File: config.mk
export PLATFORM = ihp-sg13g2
export DESIGN_NAME = seq_detect_ctrl
export DESIGN_NICKNAME = d
export VERILOG_FILES = /design/src/rtl/seq_detect_pkg.sv /design/src/rtl/seq_shift_match.sv /design/src/rtl/seq_detect_ctrl.sv
export SDC_FILE = /design/constraint.sdc
export NUM_CORES = 1
export LEC_CHECK = 0
export BUFFER_PORTS_ARGS = -buffer_cell sg13g2_buf_1
export CAP_MARGIN = 5
export CORE_ASPECT_RATIO = 0.8
export CORE_MARGIN = 22
export CORE_UTILIZATION = 61
export CTS_BUF_LIST = sg13g2_buf_4 sg13g2_buf_8 sg13g2_buf_16
export DETAILED_ROUTE_END_ITERATION = 10
export PLACE_DENSITY_LB_ADDON = 0.3
export SYNTH_ARGS = -nofsm -noshare
export SYNTH_HDL_FRONTEND = slang
export SYNTH_SLANG_ARGS = --single-unit
File: constraint.sdc
create_clock -name clk -period 4.1 [get_ports clk]
set_input_delay 0.41 -clock clk [delete_from_list [all_inputs] [get_ports clk]]
set_output_delay 0.41 -clock clk [all_outputs]
set_load 0.02 [all_outputs]
File: src/rtl/seq_detect_pkg.sv
// Shared types and helpers for the seq_detect_ctrl pattern-detection controller.
package seq_detect_pkg;

  typedef enum logic [1:0] {
    IDLE  = 2'b00,
    READY = 2'b01,
    RUN   = 2'b10,
    DONE  = 2'b11
  } state_e;

  // Lengths of 0 or beyond the register width fall back to the full width.
  function automatic int unsigned clamp_len(input int unsigned len, input int unsigned max_len);
    if (len == 0 || len > max_len) return max_len;
    return len;
  endfunction

endpackage

File: src/rtl/seq_shift_match.sv
// History shift register, saturating fill counter and length-masked comparator.
module seq_shift_match #(
  parameter  int PAT_W = 8,
  localparam int LEN_W = $clog2(PAT_W) + 1
) (
  input  logic             clk,
  input  logic             rst_n,
  input  logic             clr_i,
  input  logic             shift_i,
  input  logic             bit_i,
  input  logic             clr_fill_i,
  input  logic [PAT_W-1:0] pattern_i,
  input  logic [LEN_W-1:0] len_i,
  output logic             hit_o
);

  logic [PAT_W-1:0] hist_q;
  logic [PAT_W-1:0] hist_nx;
  logic [PAT_W-1:0] mask;
  logic [LEN_W-1:0] fill_q;
  logic [LEN_W-1:0] fill_nx;

  // hit_o looks at the history as it will be once the incoming bit is shifted in.
  always_comb begin
    hist_nx = {hist_q[PAT_W-2:0], bit_i};
    fill_nx = (fill_q == LEN_W'(PAT_W)) ? fill_q : fill_q + LEN_W'(1);
    for (int i = 0; i < PAT_W; i++) begin
      mask[i] = (i < int'(len_i));
    end
    hit_o = shift_i && (fill_nx >= len_i) && ((hist_nx & mask) == (pattern_i & mask));
  end

  always_ff @(posedge clk) begin
    if (!rst_n || clr_i) begin
      hist_q <= '0;
      fill_q <= '0;
    end else if (shift_i) begin
      hist_q <= hist_nx;
      fill_q <= clr_fill_i ? '0 : fill_nx;
    end
  end

endmodule

File: src/rtl/seq_detect_ctrl.sv
// Configurable serial pattern-detection controller: config handshake, start/abort, match counting.
// Optional valid-bit timeout between matches is built when SEQ_DETECT_CTRL_TIMEOUT_EN is defined.
module seq_detect_ctrl
  import seq_detect_pkg::*;
#(
  parameter  int PAT_W        = 8,
  parameter  int CNT_W        = 8,
  parameter  int TIMEOUT_BITS = 255,
  localparam int LEN_W        = $clog2(PAT_W) + 1
) (
  input  logic             clk,
  input  logic             rst_n,
  input  logic             cfg_valid,
  output logic             cfg_ready,
  input  logic [PAT_W-1:0] cfg_pattern,
  input  logic [LEN_W-1:0] cfg_len,
  input  logic             cfg_overlap,
  input  logic [CNT_W-1:0] cfg_target,
  input  logic             start,
  input  logic             abort,
  input  logic             din_valid,
  input  logic             din,
  output logic             match,
  output logic [CNT_W-1:0] match_cnt,
  output logic             busy,
  output logic             done,
  output logic             timeout,
  output state_e           dbg_state
);

  // Config handshake: a transfer happens on a rising edge where cfg_valid && cfg_ready.
  state_e           state_q, state_d;
  logic [PAT_W-1:0] pat_q;
  logic [LEN_W-1:0] len_q;
  logic             ovl_q;
  logic [CNT_W-1:0] tgt_q;
  logic [CNT_W-1:0] cnt_q, cnt_d;
  logic             match_q;
  logic             cfg_hs;
  logic             fin_pend;
  logic             shift;
  logic             clr;
  logic             hit;
  logic             to_hit;

  assign cfg_ready = (state_q == IDLE) || (state_q == READY);
  assign cfg_hs    = cfg_valid && cfg_ready;
  // The final match is pulsing: hold the stream so the count cannot pass the target.
  assign fin_pend  = match_q && (cnt_q == tgt_q);
  assign shift     = (state_q == RUN) && din_valid && !fin_pend;
  assign clr       = (state_q == READY) && start;

  seq_shift_match #(.PAT_W(PAT_W)) u_match (
    .clk        (clk),
    .rst_n      (rst_n),
    .clr_i      (clr),
    .shift_i    (shift),
    .bit_i      (din),
    .clr_fill_i (hit && !ovl_q),
    .pattern_i  (pat_q),
    .len_i      (len_q),
    .hit_o      (hit)
  );

  always_ff @(posedge clk) begin
    if (!rst_n) begin
      pat_q <= '0;
      len_q <= LEN_W'(PAT_W);
      ovl_q <= 1'b0;
      tgt_q <= CNT_W'(1);
    end else if (cfg_hs) begin
      pat_q <= cfg_pattern;
      len_q <= LEN_W'(clamp_len(32'(cfg_len), PAT_W));
      ovl_q <= cfg_overlap;
      tgt_q <= (cfg_target == '0) ? CNT_W'(1) : cfg_target;
    end
  end

  always_comb begin
    state_d = state_q;
    cnt_d   = cnt_q;
    case (state_q)
      IDLE:  if (cfg_hs) state_d = READY;
      READY: begin
        if (start) begin
          state_d = RUN;
          cnt_d   = '0;
        end
      end
      RUN: begin
        if (hit) cnt_d = cnt_q + CNT_W'(1);
        if (abort)         state_d = READY;
        else if (fin_pend) state_d = DONE;
        else if (to_hit)   state_d = DONE;
      end
      DONE:    state_d = READY;
      default: state_d = IDLE;
    endcase
  end

  always_ff @(posedge clk) begin
    if (!rst_n) begin
      state_q <= IDLE;
      cnt_q   <= '0;
      match_q <= 1'b0;
    end else begin
      state_q <= state_d;
      cnt_q   <= cnt_d;
      match_q <= hit;
    end
  end

`ifdef SEQ_DETECT_CTRL_TIMEOUT_EN
  localparam int TO_W = $clog2(TIMEOUT_BITS + 1);
  logic [TO_W-1:0] to_cnt_q;
  logic            timeout_q;

  // A match on the threshold bit resets the budget instead of timing out.
  assign to_hit = shift && !hit && (to_cnt_q == TO_W'(TIMEOUT_BITS - 1));

  always_ff @(posedge clk) begin
    if (!rst_n || clr || hit) begin
      to_cnt_q <= '0;
    end else if (shift) begin
      to_cnt_q <= to_cnt_q + TO_W'(1);
    end
  end

  always_ff @(posedge clk) begin
    if (!rst_n) timeout_q <= 1'b0;
    else        timeout_q <= (state_q == RUN) && !abort && !fin_pend && to_hit;
  end

  assign timeout = timeout_q;
`else
  logic unused_to;
  assign unused_to = ^TIMEOUT_BITS;
  assign to_hit    = 1'b0;
  assign timeout   = 1'b0;
`endif

  assign match     = match_q;
  assign match_cnt = cnt_q;
  assign busy      = (state_q == RUN);
  assign done      = (state_q == DONE);
  assign dbg_state = state_q;

endmodule

==> summary.txt, run 1 <==
Num rows - 19
Gr usage total - 6.96%
Peak VDD IR - 2030 uV
TritonCTS Buffers - 9
DR iter-0 viols - 110
Ports - 43
CP Max Fanout - 8
Final hold slack - 0.313 ns
Port Buf Inserts - 41
Max Cap Viol - 0
DR vias/cell - 5.61
Crit path arrival time - 1.89 ns
CTS tree - done
Slew Viols, Final - 0
Synth top area share - 47.9%
Critical-path cell list - nand3_1, xnor2_1, nand2_1, a221oi_1, nand3b_1, buf_1, mux2_1, a21oi_2
Initial core utilization - 64.8%
Kind of critical path - register to register
Post-route clock period utilization - 43.7%
First-pass GRT wire length - 12900 um
# DRC - 0
Min-delay worst type - register to register
Area added between synthesis and finish - 17.0%
Status - complete, no violations
CP max-delay cell - a221oi_1
Hpwl dp - 6540 um
Ranking of synthesized cells by area - dfrbpq_1 48%, nand2_1 11%, a21oi_1 7.2%, xor2_1 4.6%, o21ai_1 3.5%
Post-route setup TNS - 0 ns
Post-synthesis sequential area ratio - 47.9%
Initial antenna violation count - 0
Synthesized area per cell - 15.3 sq um
Skew-Pair Late Insertion Delay - 0.23 ns
Post-route clock skew - 0.00654 ns
Placed Instances - 372
Slowest stage delay, CP - 0.31 ns
Total gr overflow - 0
Worst-margin pin slew - 0.340 ns
DRT Wirelength - 8160 um
Via count - 2165
Setup crit end kind - register
Max-fanout violation count - 0
Yosys warns - 1
Clk sinks - 43
Synth cell types - 30
Fin nets - 411
N_diodes - 0
Layout Cells excl Fill - 386
DRT Pass-1 Iters - 4
Final hold violations - 0
Register bit count reported by yosys - 43
Clk slew on worst S/H paths - 0.05 ns
Post-CTS setup buffers - 0
Share of layout cells above drive strength 1 - 4.15%
Largest net degree at the start of global routing - 9
Unrepaired setup endpoints after global routing - false
Dominant synthesized flop cell - dfrbpq_1
Leakage power - 120 nW
Avg WL per Cell - 21.1 um
Fillers - 332
Die ar. - 16700 sq um
Pwr Total - 0.827 mW
Clock buffer depth - 2
Clk root buf - buf_4
Post-Synthesis Cells - 287
Max Fclk - 0.558 GHz
Tapcells - 0
Leading area contributor after synthesis - dfrbpq_1
Slew headroom - 86.4%
Post-DRT Antenna Nets - 0
Crit path launch type - register
Minimum clock period - 1.79 ns
H-tree depth - 3
Final Util - 75.8%
Setup violations, final - 0
Routability congestion estimate - 0.518
Die H - 120 um
Power density over the cells - 161 nW/um^2
Die width - 139 um
Vias in the first global route - 2162
Area of the core - 6790 sq um
Post-cts resize count - 0
Critical path required time - 4.20 ns
CTS Hold Buffers Added - 0
Post-synthesis cell area - 4400 sq um
==> final timing paths <==
| kind | from | to | slack [ns] | depth (start not counted) |
|---|---|---|---|---|
| worst max-delay path | u_match.fill_q[2] | match_cnt[2] | 2.31 | 8 |
| worst max register to register | u_match.fill_q[2] | match_cnt[2] | 2.31 | 8 |
| worst min register to register | u_match.hist_q[6] | u_match.hist_q[6] | 0.31 | 2 |
| worst min-delay path | u_match.hist_q[6] | u_match.hist_q[6] | 0.31 | 2 |
==> critical path: cells and delay by family, from the launching register on <==
family	cells	cell delay (ns)
AND/OR/NAND/NOR	3	0.49
AO/OA/AOI/OAI	2	0.39
multiplexers	1	0.17
buffers and inverters	1	0.20
flip-flops	1	0.26
XOR/XNOR	1	0.15
==> layout by cell type (no fill, tap or decap) <==
cell type and count:
a21oi_1 35, a21oi_2 4, a221oi_1 2, and2_1 2, and3_1 1, buf_1 56, buf_4 9, dfrbpq_1 43
inv_1 13, mux2_1 8, nand2_1 65, nand2b_1 6, nand2b_2 1, nand3_1 16, nand3b_1 7, nand4_1 5
nor2_1 17, nor2_2 1, nor2b_1 2, nor3_1 6, nor4_1 2, o21ai_1 17, or2_1 4, or2_2 1
or4_1 1, tiehi 43, tielo 1, xnor2_1 4, xor2_1 14
==> registers in the layout (all words and copies together) (netlist names) <==
signal / cells
u_match.fill_q: 4
match_cnt: 8
len_q: 4
tgt_q: 8
dbg_state: 2
u_match.hist_q: 7
pat_q: 8
match: 1
ovl_q: 1
==> layer usage <==
| layer | up-vias | track usage (%) | wire [um] |
|---|---|---|---|
| Metal1 | 1152 | - | - |
| Metal2 | 947 | 17.2 | 4120 |
| Metal3 | 61 | 11.4 | 3690 |
| Metal4 | 5 | 0 | 327 |
| Metal5 | - | 0 | 27 |
==> cell usage after synthesis (3+ instances only) <==
cell type / instances
mux2_1: 8
nand3_1: 16
dfrbpq_1: 43
nor3_1: 6
xnor2_1: 4
buf_2: 3
nand4_1: 5
a21oi_2: 4
buf_1: 7
nand2_1: 65
inv_1: 8
a21oi_1: 35
nand2b_1: 6
xor2_1: 14
o21ai_1: 17
buf_4: 3
nand3b_1: 7
or2_1: 4
nor2_1: 17
==> kinds of logic after synthesis <==
kind of cell | after synthesis | synth area share (%)
other | 2 | 0.330
DFF | 43 | 47.9
xor gates and xnor gates | 18 | 5.94
AOI/OAI and AO/OA | 58 | 12.7
buffers and inverters | 21 | 3.75
muxes | 8 | 3.30
and+or+nand+nor | 137 | 26.1
==> stage by stage <==
stage	cell area, sq um	setup WS [ns]
finish	5150	2.31
global route	5150	2.17
CTS	5150	2.34
detailed placement	4990	2.18
global placement	4990	2.26
floorplan	4710	2.58
==> where the power goes <==
group	switching (mW)	internal [mW]
Clock	0.0981	0.0843
Sequential	0.00726	0.580
Combinational	0.0364	0.0211
Total	0.142	0.685
==> layout make-up <==
| cell class | instances | area [sq um] | area share (%) |
|---|---|---|---|
| Inverter | 8 | 43.5 | 0.846 |
| Clock inverter | 5 | 27.2 | 0.529 |
| Timing Repair Buffer | 56 | 406 | 7.89 |
| Clock buffer | 9 | 131 | 2.54 |
| Tie cell | 44 | 319 | 6.20 |
| Sequential cell | 43 | 2110 | 40.9 |
| Multi-Input combinational cell | 221 | 2120 | 41.1 |
(Power assumes the default switching activity.)
==> run 2: changes to the inputs <==
--- a/config.mk
+++ b/config.mk
@@ -5,11 +5,12 @@
 export SDC_FILE = /design/constraint.sdc
 export NUM_CORES = 1
 export LEC_CHECK = 0
+export ABC_AREA = 1
 export BUFFER_PORTS_ARGS = -buffer_cell sg13g2_buf_1
 export CAP_MARGIN = 5
 export CORE_ASPECT_RATIO = 0.8
 export CORE_MARGIN = 22
-export CORE_UTILIZATION = 61
+export CORE_UTILIZATION = 51
 export CTS_BUF_LIST = sg13g2_buf_4 sg13g2_buf_8 sg13g2_buf_16
 export DETAILED_ROUTE_END_ITERATION = 10
 export PLACE_DENSITY_LB_ADDON = 0.3
==> constraint.sdc (replaced) <==
create_clock -name clk -period 1.6 [get_ports clk]
set_input_delay 0.16 -clock clk [delete_from_list [all_inputs] [get_ports clk]]
set_output_delay 0.16 -clock clk [all_outputs]
set_load 0.02 [all_outputs]
==> run 2 against run 1 <==
  * Clock power grew to 2.6 times the previous value
  * Synthesized cell count is 14% higher
  * Area after synthesis is 2.4% higher
  * Register-to-register slack worse by 2.1 ns
  * Flip-flop and latch count stayed put
  * Sequential power grew to 3.0 times the previous value
  * Global-route usage is 0.57 points lower
  * First-iteration DRC count is 25% higher
  * Routed wire length is 1.2% higher
  * Non-clock buffer count is 2 higher
  * Combinational power grew to 10 times the previous value
  * Critical path type unchanged
  * Critical endpoint is now match_cnt[0]
  * Largest power group unchanged
==> summary.txt, run 2 <==
DRT Pass-1 Iters - 4 (unchanged)
Synth top area share - 46.7% (-1.1 points)
Max-fanout violation count - 0 (unchanged)
Die H - 128 um (+6.8%)
Slowest stage delay, CP - 0.24 ns (-0.07 ns)
Critical path required time - 1.71 ns (-2.49 ns)
Initial core utilization - 51.8% (-13 points)
Metal4 GRT Util - 0% (unchanged)
Clk root buf - buf_4
Routability congestion estimate - 0.534 (+3.0%)
Commonest non-fill, non-tap cell in the layout - buf_1
Worst path most repeated cell - nand2_1
# DRC - 0 (unchanged)
Via count - 2185 (+0.92%)
Largest family of logic cells by synthesized area - simple AND/OR/NAND/NOR gates
DR vias/cell - 5.12 (-8.8%)
Status - complete, no violations
Metal2 Usage GRT - 13.9% (-3.3 points)
Post-route clock skew - 0.00906 ns (+0.00252 ns)
Hpwl dp - 6820 um (+4.3%)
Peak VDD IR - 7680 uV (+280%)
Max Cap Viol - 0 (unchanged)
Gr usage total - 6.39% (-0.57 points)
Metal3 Usage GRT - 11.9% (+0.45 points)
WHS Path Cells - 3 (+1)
Post-cts resize count - 0 (unchanged)
Register bit count reported by yosys - 43 (unchanged)
Fillers - 500 (+51%)
Vias in the first global route - 2306 (+6.7%)
CP Launch Point - u_match.fill_q[1]
Layout Cells excl Fill - 427 (+11%)
CTS Hold Buffers Added - 0 (unchanged)
Worst R2R End - match_cnt[0]
TritonCTS Buffers - 9 (unchanged)
Busiest metal layer after global routing - Metal2
Post-synthesis simple-gate area fraction - 25.0% (-1.1 points)
Initial antenna violation count - 0 (unchanged)
Port Buf Inserts - 41 (unchanged)
Leading area contributor after synthesis - dfrbpq_1
DR iter-0 viols - 138 (+25%)
Final Util - 60.7% (-15 points)
Post-CTS setup buffers - 0 (unchanged)
CP max-delay cell - dfrbpq_1
Yosys warns - 1 (unchanged)
Area added between synthesis and finish - 17.1%
Worst Setup EP - match_cnt[0]
CTS tree - done
Synth cell types - 27 (-10%)
Clk sinks - 43 (unchanged)
DRT Wirelength - 8250 um (+1.2%)
RR Startpoint - u_match.fill_q[1]
Post-synthesis sequential area ratio - 46.7% (-1.1 points)
Tapcells - 0 (unchanged)
Most common cell in the netlist - nand2_1
Synthesized area per cell - 13.8 sq um (-9.8%)
Kind of critical path - register to register
Crit path launch type - register
Die width - 149 um (+7.3%)
Largest net degree at the start of global routing - 9 (unchanged)
Crit path arrival time - 1.53 ns (-0.36 ns)
Reg2reg setup slack - 0.19 ns (-2.12 ns)
Post-Synthesis Cells - 326 (+14%)
First-pass GRT wire length - 13500 um (+4.6%)
Area of the core - 8700 sq um (+28%)
Setup violations, final - 0 (unchanged)
Slew Viols, Final - 0 (unchanged)
Post-route clock period utilization - 88.3% (+45 points)
H-tree depth - 3 (unchanged)
R2R cell count - 10 (+2)
Ranking of synthesized cells by area - dfrbpq_1 47%, nand2_1 8.4%, a21oi_1 7.6%, o21ai_1 6.6%, inv_1 5.3%
Min-delay worst type - input port to register
Die ar. - 19100 sq um (+15%)
Leakage power - 229 nW (+92%)
Ports - 43 (unchanged)
XOR/XNOR share of the synthesized area - 3.86% (-2.1 points)
Dominant synthesized flop cell - dfrbpq_1
Worst-margin pin slew - 0.329 ns (-0.0114 ns)
Unrepaired setup endpoints after global routing - false
Post-synthesis mux area share - 0% (-3.3 points)
Share of layout cells above drive strength 1 - 8.43% (+4.3 points)
Post-route setup TNS - 0 ns (unchanged)
CP Max Fanout - 8 (unchanged)
Clk slew on worst S/H paths - 0.05 ns (about the same)
Top post-synthesis cells by count - 52 x nand2_1, 44 x inv_1, 43 x dfrbpq_1, 38 x a21oi_1, 33 x o21ai_1
Most frequent cells in the layout - 57 x buf_1, 52 x nand2_1, 49 x inv_1
Skew-Pair Late Insertion Delay - 0.23 ns (about the same)
Setup crit end kind - register
Critical-path cell list - nand3_1, xnor2_1, a21oi_1, nand2_1, nand3_1, nand2_2, buf_2, nand2_1, nand2_1, nor2_2
Placed Instances - 413 (+11%)
Max Fclk - 0.708 GHz (+27%)
Total gr overflow - 0 (unchanged)
Pwr Total - 2.78 mW (+240%)
Slew headroom - 86.9% (+0.45 points)
Num rows - 22 (+3)
Fin nets - 452 (+10%)
N_diodes - 0 (unchanged)
Avg WL per Cell - 19.3 um (-8.6%)
Clock buffer depth - 2 (unchanged)
Post-synthesis cell area - 4510 sq um (+2.4%)
Final hold violations - 0 (unchanged)
Post-synthesis compound-gate area fraction - 16.1% (+3.4 points)
Minimum clock period - 1.41 ns (-0.378 ns)
Power density over the cells - 527 nW/um^2 (+230%)
Post-DRT Antenna Nets - 0 (unchanged)
-- run 2: cell types whose count changed after synthesis, sizes merged, moves of 5 or more --
cell / previous run / this run
or2: 5 / 0
xor2: 14 / 9
inv: 8 / 45
o21ai: 17 / 33
nand3b: 7 / 0
mux2: 8 / 0
nor2: 18 / 32
-- run 2: layer usage --
metal   part of all wire, %  wire [um]  up-vias
Metal5                    0          0        -
Metal1                    -          -     1231
Metal3                   51       4200       26
Metal4                  2.0        165        0
Metal2                   47       3890      928
-- run 2: per-stage QoR --
stage                     worst slack, ns  cell area, sq um  hold WS [ns]
after floorplan                     0.266              4810         0.259
after global placement              0.298              5120         0.295
after detailed placement            0.222              5120         0.297
after CTS                           0.203              5280         0.111
after global routing               0.0181              5280        0.0997
final                               0.187              5280         0.127
-- run 2: kinds of logic (layout without fill, tap and decap cells) --
family          count (synthesis)  count (layout)
flops                          43              43
simple gates                  134             134
buf+inv                        58             117
other cells                     2              44
compound gates                 77              77
xor+xnor                       12              12
-- run 2: critical path: cells and delay by family (launching register included) --
kind / cells / cell delay [ns]
AO/OA/AOI/OAI: 1 / 0.10
flip-flops: 1 / 0.24
buffers and inverters: 1 / 0.16
AND/OR/NAND/NOR: 7 / 0.64
XOR/XNOR: 1 / 0.16
-- run 2: area by class of cell --
class	count	area (sq um)	area share (%)
Timing Repair Buffer	58	423	8.00
Tie cell	44	319	6.05
Clock inverter	5	27.2	0.515
Sequential cell	43	2110	39.9
Clock buffer	9	131	2.47
Multi-Input combinational cell	223	2030	38.4
Inverter	45	247	4.67
-- run 2: worst min-delay path by stage --
stage                 startpoint                end  slack, ns
3_5_place_dp            pat_q[7]           pat_q[7]       0.30
5_1_grt                      din  u_match.hist_q[0]        0.1
4_1_cts                      din  u_match.hist_q[0]       0.11
2_1_floorplan                din  u_match.hist_q[0]       0.26
6_report                     din  u_match.hist_q[0]       0.13
3_3_place_gp   u_match.hist_q[3]  u_match.hist_q[4]       0.29
-- run 2: report_power, final --
| part | total, mW | switching (mW) | internal [mW] |
|---|---|---|---|
| Clock | 0.467 | 0.251 | 0.216 |
| Sequential | 1.74 | 0.0947 | 1.65 |
| Combinational | 0.574 | 0.367 | 0.207 |
==> run 3: changes to the inputs <==
--- a/config.mk
+++ b/config.mk
@@ -5,7 +5,6 @@
 export SDC_FILE = /design/constraint.sdc
 export NUM_CORES = 1
 export LEC_CHECK = 0
-export ABC_AREA = 1
 export BUFFER_PORTS_ARGS = -buffer_cell sg13g2_buf_1
 export CAP_MARGIN = 5
 export CORE_ASPECT_RATIO = 0.8
==> run 3 against run 2 <==
  * First-iteration DRC count shrank 20%
  * Largest cell class is now multi-input gates
  * Clock power is essentially flat
  * Largest power group unchanged
  * Register-to-register slack lost 0.10 ns
==> summary.txt, run 3 (synthesis results as in run 1) <==
DRT Wirelength - 8700 um (+5.3%)
Num rows - 21 (-4.5%)
Total gr overflow - 0 (unchanged)
First-pass GRT wire length - 13700 um (+1.8%)
Commonest non-fill, non-tap cell in the layout - nand2_1
Placed Instances - 381 (-7.7%)
Clk sinks - 43 (unchanged)
Crit path max-delay family - simple AND/OR/NAND/NOR gates
Via count - 2226 (+1.9%)
Worst Path Buf+Inv - 1 (unchanged)
Avg WL per Cell - 22.0 um (+14%)
Largest net degree at the start of global routing - 9 (unchanged)
H-tree depth - 3 (unchanged)
Power density over the cells - 405 nW/um^2 (-23%)
Layout Cells excl Fill - 395 (-7.5%)
Leakage power - 209 nW (-8.7%)
Crit path arrival time - 1.63 ns (+0.10 ns)
Setup violations, final - 0 (unchanged)
Pwr Total - 2.12 mW (-24%)
Minimum clock period - 1.52 ns (+0.105 ns)
WL Metal2 - 4200 um (+7.9%)
TritonCTS Buffers - 9 (unchanged)
DR WL Metal3 - 4200 um (about the same)
Vias in the first global route - 2210 (-4.2%)
Fin nets - 420 (-7.1%)
# DRC - 0 (unchanged)
Die H - 127 um (-0.78%)
Max Cap Viol - 0 (unchanged)
Min-delay worst type - input port to register
Post-CTS setup buffers - 0 (unchanged)
Die width - 148 um (-0.84%)
Slew headroom - 86.9% (about the same)
Placed cell area - 5060 sq um (-1.3%)
Most frequent cells in the layout - 65 x nand2_1, 63 x buf_1, 43 x tiehi
Critical path required time - 1.71 ns (about the same)
Post-route setup TNS - 0 ns (unchanged)
Tapcells - 0 (unchanged)
Hpwl dp - 6940 um (+1.7%)
Clk root buf - buf_4
Setup crit end kind - register
Initial antenna violation count - 0 (unchanged)
Post-route clock skew - 0.00540 ns (-0.00366 ns)
Area of the core - 8230 sq um (-5.4%)
Die ar. - 18800 sq um (-1.6%)
Initial core utilization - 53.5% (+1.7 points)
CTS tree - done
Max-fanout violation count - 0 (unchanged)
Clk slew on worst S/H paths - 0.05 ns (about the same)
Share of layout cells above drive strength 1 - 5.06% (-3.4 points)
DR iter-0 viols - 110 (-20%)
Clock buffer depth - 2 (unchanged)
Area added between synthesis and finish - 18.9%
Post-route clock period utilization - 94.8% (+6.5 points)
Post-DRT Antenna Nets - 0 (unchanged)
Kind of critical path - register to register
Slew Viols, Final - 0 (unchanged)
Worst-margin pin slew - 0.328 ns (-0.000672 ns)
Routed wl Metal4 - 278 um (+68%)
N_diodes - 0 (unchanged)
DRT Pass-1 Iters - 4 (unchanged)
Peak VDD IR - 8440 uV (+9.9%)
Critical-path cell list - or2_1, o21ai_1, nand4_1, a221oi_1, nand3b_1, buf_4, mux2_1, a21oi_2
DR vias/cell - 5.64 (+10%)
Post-cts resize count - 0 (unchanged)
Max Fclk - 0.659 GHz (-6.9%)
Routability congestion estimate - 0.542 (+1.6%)
Final hold violations - 0 (unchanged)
Skew-Pair Late Insertion Delay - 0.23 ns (about the same)
Port Buf Inserts - 41 (unchanged)
Ports - 43 (unchanged)
CTS Hold Buffers Added - 0 (unchanged)
Design area - 5230 sq um (-0.93%)
Gr usage total - 6.59% (+0.20 points)
Unrepaired setup endpoints after global routing - false
Crit path launch type - register
Slowest stage delay, CP - 0.26 ns (+0.02 ns)
CP max-delay cell - a221oi_1
Status - complete, no violations
CP Max Fanout - 7 (-1)
==> run 3: cell types whose count changed in the layout (fill, tap and decap cells not counted), sizes merged, moves of 5 or more <==
cell / change
buf: +7
inv: -37
mux2: +8
nand3b: +7
nor2: -14
o21ai: -16
or2: +5
xor2: +5
==> run 3: report_power, final <==
group | internal (mW) | switching [mW]
Clock | 0.216 | 0.249
Sequential | 1.49 | 0.0179
Combinational | 0.0555 | 0.0945
==> run 3: area by class of cell <==
class                      instances  area (sq um)
clock buffer                       9           131
multi-input combinational        221          2120
inverter                           8          43.5
fill                             422          3000
tie                               44           319
clock inverter                     5          27.2
timing repair buffer              65           481
sequential                        43          2110
==> run 3: worst reg2reg max path: stages (launching register included) <==
cell and delay, ns:
dfrbpq_1 0.22, or2_1 0.15, o21ai_1 0.12, nand4_1 0.13
a221oi_1 0.26, nand3b_1 0.18, buf_4 0.14, mux2_1 0.14
a21oi_2 0.06
==> run 3: path summary, 6_finish.rpt <==
check,cells after the start,startpoint,slack [ns],end
worst min register to register,2,pat_q[2],0.31,pat_q[2]
worst max-delay path,8,len_q[0],0.08,match_cnt[6]
worst min-delay path,3,cfg_pattern[4],0.09,pat_q[4]
worst max register to register,8,len_q[0],0.08,match_cnt[6]
==> run 3: routing by layer <==
layer	vias to the layer above	global-route usage (%)	share of wire (%)
Metal5	-	0	0.22
Metal4	4	0	3.2
Metal3	60	11.3	48
Metal2	990	15.6	48
Metal1	1172	-	-
==> run 3: per-stage QoR <==
step	hold WS (ns)	utilization (%)	setup WS, ns
floorplan	0.225	-	0.216
global placement	0.298	61.5	0.192
detailed placement	0.302	61.5	0.118
CTS	0.0791	63.4	0.0618
global route	0.0759	63.6	0.00906
finish	0.0899	63.6	0.0828
